File: config.mk
export PLATFORM = asap7
export DESIGN_NAME = mm_uart_tx
export DESIGN_NICKNAME = d
export VERILOG_FILES = /design/src/rtl/mm_uart_tx.sv
export SDC_FILE = /design/constraint.sdc
export NUM_CORES = 1
export LEC_CHECK = 0
export BUFFER_PORTS_ARGS = -buffer_cell BUFx2_ASAP7_75t_R
export CORE_UTILIZATION = 45
export CORNER = BC
export CTS_BUF_LIST = BUFx16f_ASAP7_75t_R
export CTS_CLUSTER_DIAMETER = 40
export DETAILED_ROUTE_END_ITERATION = 10
export PLACE_DENSITY = 0.72
export SETUP_SLACK_MARGIN = 20.0
export SLEW_MARGIN = 25
export SYNTH_ARGS = -nofsm -noshare
export SYNTH_HDL_FRONTEND = slang
export SYNTH_SLANG_ARGS = --single-unit
File: constraint.sdc
# times in ps, capacitances in fF
create_clock -name clk -period 260 [get_ports clk]
set_input_delay 26 -clock clk [delete_from_list [all_inputs] [get_ports clk]]
set_output_delay 26 -clock clk [all_outputs]
set_load 2 [all_outputs]
File: src/rtl/mm_uart_tx.sv
// Memory-mapped 8N1 UART transmitter: TXDATA/STATUS/DIV register window feeding a
// small TX FIFO that drains into a start/data/stop serializer.
module mm_uart_tx #(
  parameter logic [15:0] BASE_ADDR = 16'hC000,
  parameter int unsigned DEPTH     = 4,
  parameter logic [15:0] DEF_DIV   = 16'd433
) (
  input  logic        clk,
  input  logic        rst,
  input  logic [15:0] addr,
  input  logic [15:0] wdata,
  input  logic        mm_we,
  input  logic        mm_re,
  output logic [15:0] rdata,
  output logic        tx
);

  localparam int unsigned PW = (DEPTH > 1) ? $clog2(DEPTH) : 1;
  localparam int unsigned CW = $clog2(DEPTH + 1);

  typedef enum logic [1:0] {S_IDLE, S_START, S_DATA, S_STOP} state_t;

  logic [7:0]    r_mem [DEPTH];
  logic [PW-1:0] r_wptr;
  logic [PW-1:0] r_rptr;
  logic [CW-1:0] r_count;
  logic          r_ovf;
  logic [15:0]   r_div;
  logic [15:0]   r_div_lat;
  logic [15:0]   r_baud;
  logic [7:0]    r_shift;
  logic [2:0]    r_bit;
  logic          r_tx;
  state_t        r_state;
  state_t        w_next;

  logic        w_sel_tx;
  logic        w_sel_st;
  logic        w_sel_div;
  logic        w_full;
  logic        w_empty;
  logic        w_push_req;
  logic        w_push;
  logic        w_ovf_set;
  logic        w_pop;
  logic        w_busy;
  logic        w_tx_next;
  logic        w_baud_zero;
  logic [15:0] w_status;

  assign w_sel_tx    = (addr == BASE_ADDR);
  assign w_sel_st    = (addr == BASE_ADDR + 16'd1);
  assign w_sel_div   = (addr == BASE_ADDR + 16'd2);
  assign w_full      = (r_count == CW'(DEPTH));
  assign w_empty     = (r_count == '0);
  assign w_push_req  = mm_we && w_sel_tx;
  // Full is judged on the registered count, so a same-cycle pop never rescues a push.
  assign w_push      = w_push_req && !w_full;
  assign w_ovf_set   = w_push_req && w_full;
  assign w_baud_zero = (r_baud == '0);

  // FIFO storage: contents need no reset, pointers define validity.
  always_ff @(posedge clk) begin
    if (w_push) r_mem[r_wptr] <= wdata[7:0];
  end

  always_ff @(posedge clk) begin
    if (rst) begin
      r_wptr  <= '0;
      r_rptr  <= '0;
      r_count <= '0;
    end else begin
      if (w_push) r_wptr <= r_wptr + PW'(1);
      if (w_pop)  r_rptr <= r_rptr + PW'(1);
      case ({w_push, w_pop})
        2'b10:   r_count <= r_count + CW'(1);
        2'b01:   r_count <= r_count - CW'(1);
        default: r_count <= r_count;
      endcase
    end
  end

  always_ff @(posedge clk) begin
    if (rst) begin
      r_ovf <= 1'b0;
      r_div <= DEF_DIV;
    end else begin
      if (w_ovf_set)                r_ovf <= 1'b1;
      else if (mm_re && w_sel_st)   r_ovf <= 1'b0;
      if (mm_we && w_sel_div)       r_div <= wdata;
    end
  end

  // FSM state register
  always_ff @(posedge clk) begin
    if (rst) r_state <= S_IDLE;
    else     r_state <= w_next;
  end

  // FSM next state
  always_comb begin
    w_next = r_state;
    case (r_state)
      S_IDLE:  if (!w_empty)                      w_next = S_START;
      S_START: if (w_baud_zero)                   w_next = S_DATA;
      S_DATA:  if (w_baud_zero && r_bit == 3'd7)  w_next = S_STOP;
      S_STOP:  if (w_baud_zero)                   w_next = S_IDLE;
      default:                                    w_next = S_IDLE;
    endcase
  end

  // FSM outputs; r_shift[0] always holds the data bit currently on the line.
  always_comb begin
    w_pop     = (r_state == S_IDLE) && !w_empty;
    w_busy    = (r_state != S_IDLE);
    w_tx_next = 1'b1;
    case (w_next)
      S_START: w_tx_next = 1'b0;
      S_DATA: begin
        if (r_state == S_DATA && w_baud_zero) w_tx_next = r_shift[1];
        else                                  w_tx_next = r_shift[0];
      end
      default: w_tx_next = 1'b1;
    endcase
  end

  always_ff @(posedge clk) begin
    if (rst) begin
      r_tx      <= 1'b1;
      r_baud    <= '0;
      r_bit     <= '0;
      r_shift   <= '0;
      r_div_lat <= DEF_DIV;
    end else begin
      r_tx <= w_tx_next;
      if (w_pop) begin
        r_shift   <= r_mem[r_rptr];
        r_div_lat <= r_div;
        r_baud    <= r_div;
        r_bit     <= '0;
      end else if (r_state != S_IDLE) begin
        if (w_baud_zero) begin
          r_baud <= r_div_lat;
          if (r_state == S_DATA) begin
            r_bit   <= r_bit + 3'd1;
            r_shift <= {1'b0, r_shift[7:1]};
          end
        end else begin
          r_baud <= r_baud - 16'd1;
        end
      end
    end
  end

  assign w_status = {9'd0, r_ovf, 3'(r_count), w_busy, w_empty, w_full};

  always_comb begin
    rdata = '0;
    if (mm_re) begin
      if (w_sel_st)       rdata = w_status;
      else if (w_sel_div) rdata = r_div;
    end
  end

  assign tx = r_tx;

endmodule

==> impl_metrics.py, run 1 <==
metrics = {
    "cts": {
        "clock_path_buffers": 2,
        "clock-sinks": 104,
        "path_clk_slew_ps": 11,
        "worstSkewPairLatency_ps": 42,
        "tritoncts": "built",
        "post_cts.repair.setup_buffers": 0,
        "cts-root-buf": "BUFx16f",
        "ctsHtreeMaxLevel": 3,
        "cts_buffers": 9,
    },
    "routing": {
        "drt-initial-drc-count": 105,
        "vias_per_cell": 7.31,
        "wl_um": 1460,
        "wl_m2_um": 609,
        "wl_per_cell_um": 1.98,
        "dr_wl_m3_um": 692,
        "via_count": 5389,
        "route.m4.wl_um": 118,
        "drc": 0,
        "first_pass_iters": 3,
        "ant_nets": 0,
    },
    "yosys": {
        "ys_seq_area_frac": 0.395,
        "yosysWarningCount": 1,
        "synth_cell_type_count": 28,
        "synth_top_flop_cell": "DFFHQNx1",
        "synth.area.top_cells": "DFFHQNx1, NAND2x1, OA211x2",
        "synth.top_cells.by_count": "DFFHQNx1, NAND2x1, AO21x1",
        "yosysTopAreaCell": "DFFHQNx1",
        "postSynthCellCount": 592,
        "async_reset_ff_frac": 0,
        "synth_most_common_cell": "DFFHQNx1",
        "ys_ff_latch": 104,
        "yosysTopAreaCellShare": 0.395,
        "mappedNetlistNets": 628,
        "netlist_area_um2": 76.7,
        "syn_avg_cell_area_um2": 0.130,
    },
    "cells_and_area": {
        "drive_gt1_frac": 0.367,
        "fill_cells": 796,
        "areaGrowthSynthToFinish_pct": 12.9,
        "nNetsFinal": 672,
        "antenna_cells": 0,
        "final_cells": 737,
    },
    "pwr": {
        "power_leakage_nw": 57.7,
        "ir_drop_v": 0.00795,
        "pwr_density_cell_nw_per_um2": 26200,
    },
    "worst_hold_path": {
        "min_path_type": "in -> reg",
        "hold_end": "r_div[13]",
        "holdPathStages": 2,
        "hp-start": "wdata[13]",
    },
    "setup_path": {
        "cp-start-kind": "input pin",
        "crit_family": "simple AND/OR/NAND/NOR gates",
        "rrSetupSlack_ps": 32,
        "crit_chain": "BUFx2 -> OR4x1 -> OR5x1 -> OR3x4 -> OR3x2 -> OAI22x1 -> BUFx2",
        "cp.arrival_ps": 207,
        "path_buf_inv": 2,
        "rr_worst_depth": 7,
        "critPathSlowestCell": "OR3x2",
        "cp_max_fo": 7,
        "reg2reg_from": "r_baud[1]",
        "path_class": "in -> out",
        "crit_path_end_kind": "primary output",
        "crit_required_ps": 234,
        "critPathMostFrequentCell": "BUFx2",
        "max_stage_delay_ps": 37,
        "r2r-end": "tx",
    },
    "grt": {
        "grt_usage": 0.0796,
        "use_m2": 0.189,
        "grt_pass1_vias": 4860,
        "busiest_layer": "M2",
        "grt-ovfl-total": 0,
        "m3_usage": 0.153,
        "grt_use_m4": 0.0245,
        "grt_max_degree": 39,
        "grt_pass1_wl_um": 2360,
    },
    "sta": {
        "fmax_ghz": 4.29,
        "timing.setup.tns_ps": 0,
        "setup_viol": 0,
        "finClkSkew_ps": 5.90,
        "hold_violations": 0,
        "period_needed_ps": 233,
        "max_slew_margin": 0.657,
        "final-max-slew-violation-count": 0,
        "post-route-period-util": 0.897,
        "worst_slew_pin_slew_ps": 110,
        "rsz0062_at_grt": "false",
        "holdWs_ps": 4.93,
    },
    "floorplanning": {
        "die_h_um": 15.1,
        "start_util": 0.455,
        "die_area_um2": 227,
        "ios": 53,
        "die_width_um": 15.1,
        "core_um2": 169,
        "fp-row-count": 48,
    },
    "placed_design": {
        "place_congestion": 0.542,
        "numPortBuffers": 52,
        "dp_hpwl_um": 1040,
        "dp.cells": 721,
    },
    "run_status": {
        "status": "finished clean",
    },
    "job": {
        "cap_violations": 0,
    },
}
==> placed cells by master, fill, tap and decap left out, types with 21 or more instances in the layout <==
master	n
BUFx2	52
INVx1	40
OA21x2	43
AO21x1	45
AND3x1	28
BUFx3	21
NAND2x1	87
DFFHQNx1	104
OA211x2	40
AND2x2	25
==> how the worst max path moves through the flow <==
stage | from | to | slack [ps] | cells after the start
after floorplan | addr[3] | r_mem[0][7] | 26 | 9
after global placement | addr[3] | rdata[2] | 14 | 7
after detailed placement | addr[3] | rdata[5] | 13 | 7
after CTS | addr[3] | rdata[1] | 21 | 7
after global routing | addr[6] | rdata[1] | 23 | 7
final | addr[3] | rdata[1] | 27 | 7
==> stage by stage <==
stage | setup slack, ps | power, mW | util | instance area, um2
after detailed placement | 12.9 | 1.65 | 0.487 | 82.1
final | 26.8 | 2.27 | 0.514 | 86.6
after CTS | 21.5 | 2.26 | 0.513 | 86.5
after global placement | 14.5 | 1.64 | 0.487 | 82.1
after floorplan | 25.6 | 1.55 | - | 76.7
after global routing | 23.1 | 2.33 | 0.514 | 86.6
==> power by group <==
group	switching (mW)	internal, mW	leakage [nW]
registers	0.0683	0.733	15.3
logic	0.415	0.425	38.7
clock network	0.282	0.342	3.67
total	0.765	1.50	57.7
==> worst register-to-register path, stage delays in order (launching register included) <==
cell and delay, ps:
DFFHQNx1 49, AND5x1 46, AND4x1 32, BUFx6f 21, OR2x2 18, OA211x2 23, OA211x2 21, OR3x1 11
==> layer usage <==
metal | vias to the layer above | part of all wire
M4 | 34 | 0.081
M5 | 0 | 0.025
M7 | - | 0
M6 | 0 | 0
M2 | 2940 | 0.42
M1 | 2138 | -
M3 | 277 | 0.48
==> sequential cells by signal (all words and copies together) (netlist names), named ones only <==
register   flops
r_shift        8
r_mem         32
r_rptr         2
r_div_lat     16
r_state        2
tx             1
r_wptr         2
r_baud        16
r_bit          3
r_ovf          1
r_div         16
r_count        3
==> timing repair <==
item | CTS | global route
endpoints found under the setup margin | 6 | 8
hold buffers | 0 | 0
resized for setup | 1 | 2
pin swaps | 0 | 2
==> cells by family after synthesis <==
family / after synthesis / share of synthesized area
simple gates: 226 / 0.269
flops: 104 / 0.395
buf+inv: 83 / 0.0675
compound gates: 163 / 0.235
xor+xnor: 16 / 0.0335
==> cell type report <==
type	count	area, um2	share of cell area
sequential	104	30.3	0.350
multi-input combinational	405	41.3	0.477
inverter	40	1.75	0.0202
timing repair buffer	76	6.07	0.0700
tap	96	2.80	0.0323
clock inverter	7	1.46	0.0168
clock buffer	9	2.89	0.0333
(Power assumes the default switching activity.)
==> run 2, diff against run 1 <==
==> constraint.sdc (replaced) <==
# times in ps, capacitances in fF
create_clock -name clk -period 260 [get_ports clk]
set_input_delay 26 -clock clk [delete_from_list [all_inputs] [get_ports clk]]
set_output_delay 26 -clock clk [all_outputs]
set_load 5 [all_outputs]
==> impl_metrics.py, run 2 (synthesis results as in run 1) <==
metrics = {
    "cells_and_area": {
        "layout_common_cells": "DFFHQNx1, NAND2x1, BUFx2",
        "nNetsFinal": 675,
        "fill_cells": 808,
        "final_cells": 740,
        "antenna_cells": 0,
        "areaGrowthSynthToFinish_pct": 13.6,
        "regMostFlops": "r_mem",
        "largest_reg_flops": 32,
        "layout_commonest_cell": "DFFHQNx1",
        "drive_gt1_frac": 0.368,
    },
    "cts": {
        "clock-sinks": 104,
        "clock_path_buffers": 2,
        "tritoncts": "built",
        "path_clk_slew_ps": 11,
        "worstSkewPairLatency_ps": 40,
        "holdBufCountCts": 0,
        "cts_buffers": 9,
        "cts-root-buf": "BUFx16f",
        "ctsHtreeMaxLevel": 3,
    },
    "sta": {
        "fmax_ghz": 4.21,
        "timing.setup.tns_ps": 0,
        "setup_viol": 0,
        "finClkSkew_ps": 4.76,
        "worst_slew_pin_slew_ps": 108,
        "hold_violations": 0,
        "rsz0062_at_grt": "true",
        "fin_ws_ps": 22.7,
        "holdWs_ps": 5.92,
        "post-route-period-util": 0.913,
        "final-max-slew-violation-count": 0,
        "period_needed_ps": 237,
        "max_slew_margin": 0.661,
    },
    "pwr": {
        "clkPwrFrac": 0.282,
        "combinationalPowerShare": 0.367,
        "p_int_mw": 1.53,
        "pwr_density_cell_nw_per_um2": 26300,
        "power_frac_seq": 0.350,
        "ir_drop_v": 0.00846,
        "power_leakage_nw": 58.5,
        "p_switching_mw": 0.760,
        "switching_share": 0.332,
        "finalPower_mw": 2.29,
    },
    "placed_design": {
        "numPortBuffers": 52,
        "dp_slack_ps": 15.8,
        "dp.cells": 722,
        "place_congestion": 0.540,
        "dp_hpwl_um": 1070,
    },
    "routing": {
        "drt-initial-drc-count": 120,
        "ant_nets": 0,
        "via_count": 5338,
        "drc": 0,
        "wl_um": 1500,
        "first_pass_iters": 4,
        "wl_per_cell_um": 2.03,
        "vias_per_cell": 7.21,
    },
    "floorplanning": {
        "core_um2": 169,
        "die_width_um": 15.1,
        "ios": 53,
        "fp-row-count": 48,
        "die_area_um2": 227,
        "die_h_um": 15.1,
        "start_util": 0.455,
    },
    "setup_path": {
        "path_buf_inv": 2,
        "path_class": "in -> out",
        "cp_num_cells": 7,
        "crit_required_ps": 234,
        "crit_chain": "BUFx2 -> OR4x1 -> OR5x1 -> OR3x4 -> OR3x2 -> OAI22x1 -> BUFx2",
        "crit_path_end_kind": "primary output",
        "crit_family": "simple AND/OR/NAND/NOR gates",
        "cp-start-kind": "input pin",
        "rr_worst_depth": 7,
        "max_stage_delay_ps": 36,
        "cp_max_fo": 7,
        "critPathMostFrequentCell": "BUFx2",
        "cp.arrival_ps": 211,
        "critPathSlowestCell": "OR3x2",
    },
    "grt": {
        "grt_max_degree": 39,
        "grt_pass1_vias": 5088,
        "grt_usage": 0.0824,
        "grt_pass1_wl_um": 2430,
        "grt-ovfl-total": 0,
    },
    "run_status": {
        "status": "finished clean",
    },
    "job": {
        "cap_violations": 0,
    },
    "worst_hold_path": {
        "min_path_type": "in -> reg",
        "holdPathStages": 2,
    },
}
-- run 2: area by class of cell --
| class | instances | area, um2 | area share |
|---|---|---|---|
| clock buffers | 10 | 3.21 | 0.0368 |
| clock inverters | 6 | 1.33 | 0.0152 |
| inverters | 40 | 1.75 | 0.0201 |
| multi-input cells | 405 | 41.3 | 0.474 |
| flip-flops and latches | 104 | 30.3 | 0.348 |
| well taps | 96 | 2.80 | 0.0321 |
| repair buffers | 79 | 6.44 | 0.0740 |
-- run 2: metal layers --
layer	global-route usage	routed length, um	vias up
M4	0.0212	93	41
M3	0.161	724	225
M7	0	0	-
M1	-	-	2144
M6	0	0	0
M5	0.0236	42	0
M2	0.195	642	2928
-- run 2: repair_timing --
item / CTS / global route
setup endpoints to repair: 15 / 13
gates resized for setup: 3 / 6
pin swaps: 0 / 2
setup buffers: 0 / 1
cloned: 0 / 1
-- run 2: power groups by stage --
stage	registers, mW	logic, mW	clock network (mW)
final	0.802	0.841	0.646
after global routing	0.808	0.877	0.667
after CTS	0.803	0.838	0.648
after detailed placement	0.821	0.833	0
after global placement	0.819	0.825	0
after floorplan	0.812	0.744	0
-- run 2: worst paths after layout --
check / from / endpoint / slack [ps]
setup / recovery: addr[3] / rdata[5] / 23
hold / removal: wdata[11] / r_div[11] / 6
setup reg to reg: r_baud[1] / tx / 29
hold reg to reg: r_div_lat[11] / r_div_lat[11] / 41
-- run 2: through the flow --
| step | cell area, um2 | util |
|---|---|---|
| 3_5_place_dp | 82.2 | 0.488 |
| 4_1_cts | 86.8 | 0.515 |
| 6_report | 87.1 | 0.517 |
| 2_1_floorplan | 76.7 | - |
| 5_1_grt | 87.1 | 0.517 |
| 3_3_place_gp | 82.2 | 0.488 |
==> run 3, diff against run 2 <==
CORE_UTILIZATION = 34   (was 45)
PLACE_DENSITY = 0.6   (was 0.72)
==> impl_metrics.py, run 3 (synthesis results as in run 1) <==
metrics = {
    "run_status": {
        "status": "finished clean",
    },
    "sta": {
        "post-route-period-util": 0.905,
        "timing.setup.tns_ps": 0,
        "rsz0062_at_grt": "false",
        "max_slew_margin": 0.692,
        "hold_violations": 0,
        "holdWs_ps": 5.86,
        "finClkSkew_ps": 4.36,
        "worst_slew_pin_slew_ps": 98.5,
        "final-max-slew-violation-count": 0,
        "fmax_ghz": 4.25,
        "period_needed_ps": 235,
        "setup_viol": 0,
    },
    "job": {
        "cap_violations": 0,
    },
    "floorplanning": {
        "die_width_um": 17.0,
        "die_h_um": 17.0,
        "ios": 53,
        "start_util": 0.345,
        "core_um2": 222,
        "fp-row-count": 55,
        "die_area_um2": 290,
    },
    "routing": {
        "drt-initial-drc-count": 94,
        "dr_wl_m3_um": 723,
        "wl_um": 1520,
        "wl_m2_um": 667,
        "route.m4.wl_um": 96,
        "ant_nets": 0,
        "first_pass_iters": 2,
        "drc": 0,
        "wl_per_cell_um": 2.01,
        "via_count": 5307,
        "vias_per_cell": 7.03,
    },
    "setup_path": {
        "cp.arrival_ps": 209,
        "cp_max_fo": 7,
        "path_class": "in -> out",
        "crit_path_end_kind": "primary output",
        "crit_required_ps": 234,
        "cp-start-kind": "input pin",
    },
    "cells_and_area": {
        "regMostFlops": "r_mem",
        "areaGrowthSynthToFinish_pct": 14.4,
        "layout_common_cells": "DFFHQNx1, NAND2x1, BUFx2",
        "drive_gt1_frac": 0.367,
        "antenna_cells": 0,
        "final_cells": 755,
        "largest_reg_flops": 32,
        "fill_cells": 1053,
        "nNetsFinal": 676,
        "layout_commonest_cell": "DFFHQNx1",
    },
    "cts": {
        "cts-root-buf": "BUFx16f",
        "cts_buffers": 9,
        "clock_path_buffers": 2,
        "worstSkewPairLatency_ps": 40,
        "clock-sinks": 104,
        "path_clk_slew_ps": 13,
        "tritoncts": "built",
        "ctsHtreeMaxLevel": 3,
        "holdBufCountCts": 0,
    },
    "placed_design": {
        "numPortBuffers": 52,
        "place_congestion": 0.541,
        "dp.cells": 738,
        "dp_hpwl_um": 1090,
    },
    "worst_hold_path": {
        "min_path_type": "in -> reg",
    },
    "pwr": {
        "pwr_density_cell_nw_per_um2": 26400,
        "ir_drop_v": 0.00604,
        "power_leakage_nw": 58.7,
    },
    "grt": {
        "grt_pass1_vias": 5000,
        "grt_usage": 0.0656,
        "grt-ovfl-total": 0,
        "grt_pass1_wl_um": 2450,
        "grt_max_degree": 39,
    },
}
run 3: cell count changes in the layout (fill, tap and decap cells not counted):
cell          delta
BUFx16f          +1
BUFx6f           -1
NOR2x1           +1
CKINVDCx5p33     +2
NOR2x2           -1
BUFx3            +2
CKINVDCx6p67     -2
INVx2            -1
run 3: layout make-up:
type	count	area, um2	share of cell area
Multi-Input combinational cell	405	41.2	0.470
Timing Repair Buffer	80	6.47	0.0738
Tap cell	110	3.21	0.0366
Clock inverter	5	1.21	0.0138
Sequential cell	104	30.3	0.346
Inverter	40	1.75	0.0199
Clock buffer	11	3.53	0.0402
run 3: critical path, stage by stage:
cell	delay, ps
BUFx2	12
OR4x1	26
OR5x1	36
OR3x4	35
OR3x2	37
OAI22x1	14
BUFx2	22
run 3: metal layers:
layer,GRT usage,vias to the layer above,share of wire
M7,0,-,0
M6,0,0,0
M5,0.0165,0,0.021
M4,0.0188,35,0.063
M3,0.127,187,0.48
M2,0.158,2939,0.44
M1,-,2146,-
run 3: where the power goes:
part / switching [mW] / leakage (nW) / total (mW) / internal [mW]
Clock: 0.274 / 4.07 / 0.676 / 0.402
Combinational: 0.416 / 39.4 / 0.841 / 0.424
Sequential: 0.0656 / 15.3 / 0.799 / 0.733
run 3: path summary, 6_finish.rpt:
check / startpoint / end / slack [ps] / cells past startpoint
max reg2reg: r_baud[1] / r_shift[5] / 28 / 6
max: addr[3] / rdata[3] / 25 / 7
min reg2reg: r_div_lat[11] / r_div_lat[11] / 41 / 1
min: wdata[12] / r_div[12] / 6 / 2
run 3: repair_timing:
item / CTS / global route
gates resized for setup: 2 / 6
setup endpoints to repair: 6 / 14
hold endpoints to repair: 0 / 0
pin swaps: 0 / 2
setup buffers: 0 / 1
run 3: stage by stage:
stage | power [mW] | utilization | setup WS (ps) | instance area (um2)
after floorplan | 1.56 | - | 25.6 | 76.7
after global placement | 1.65 | 0.372 | 15.8 | 82.7
after detailed placement | 1.66 | 0.372 | 14.2 | 82.7
after CTS | 2.32 | 0.394 | 19.9 | 87.5
after global routing | 2.38 | 0.395 | 20.0 | 87.7
final | 2.32 | 0.395 | 24.8 | 87.7
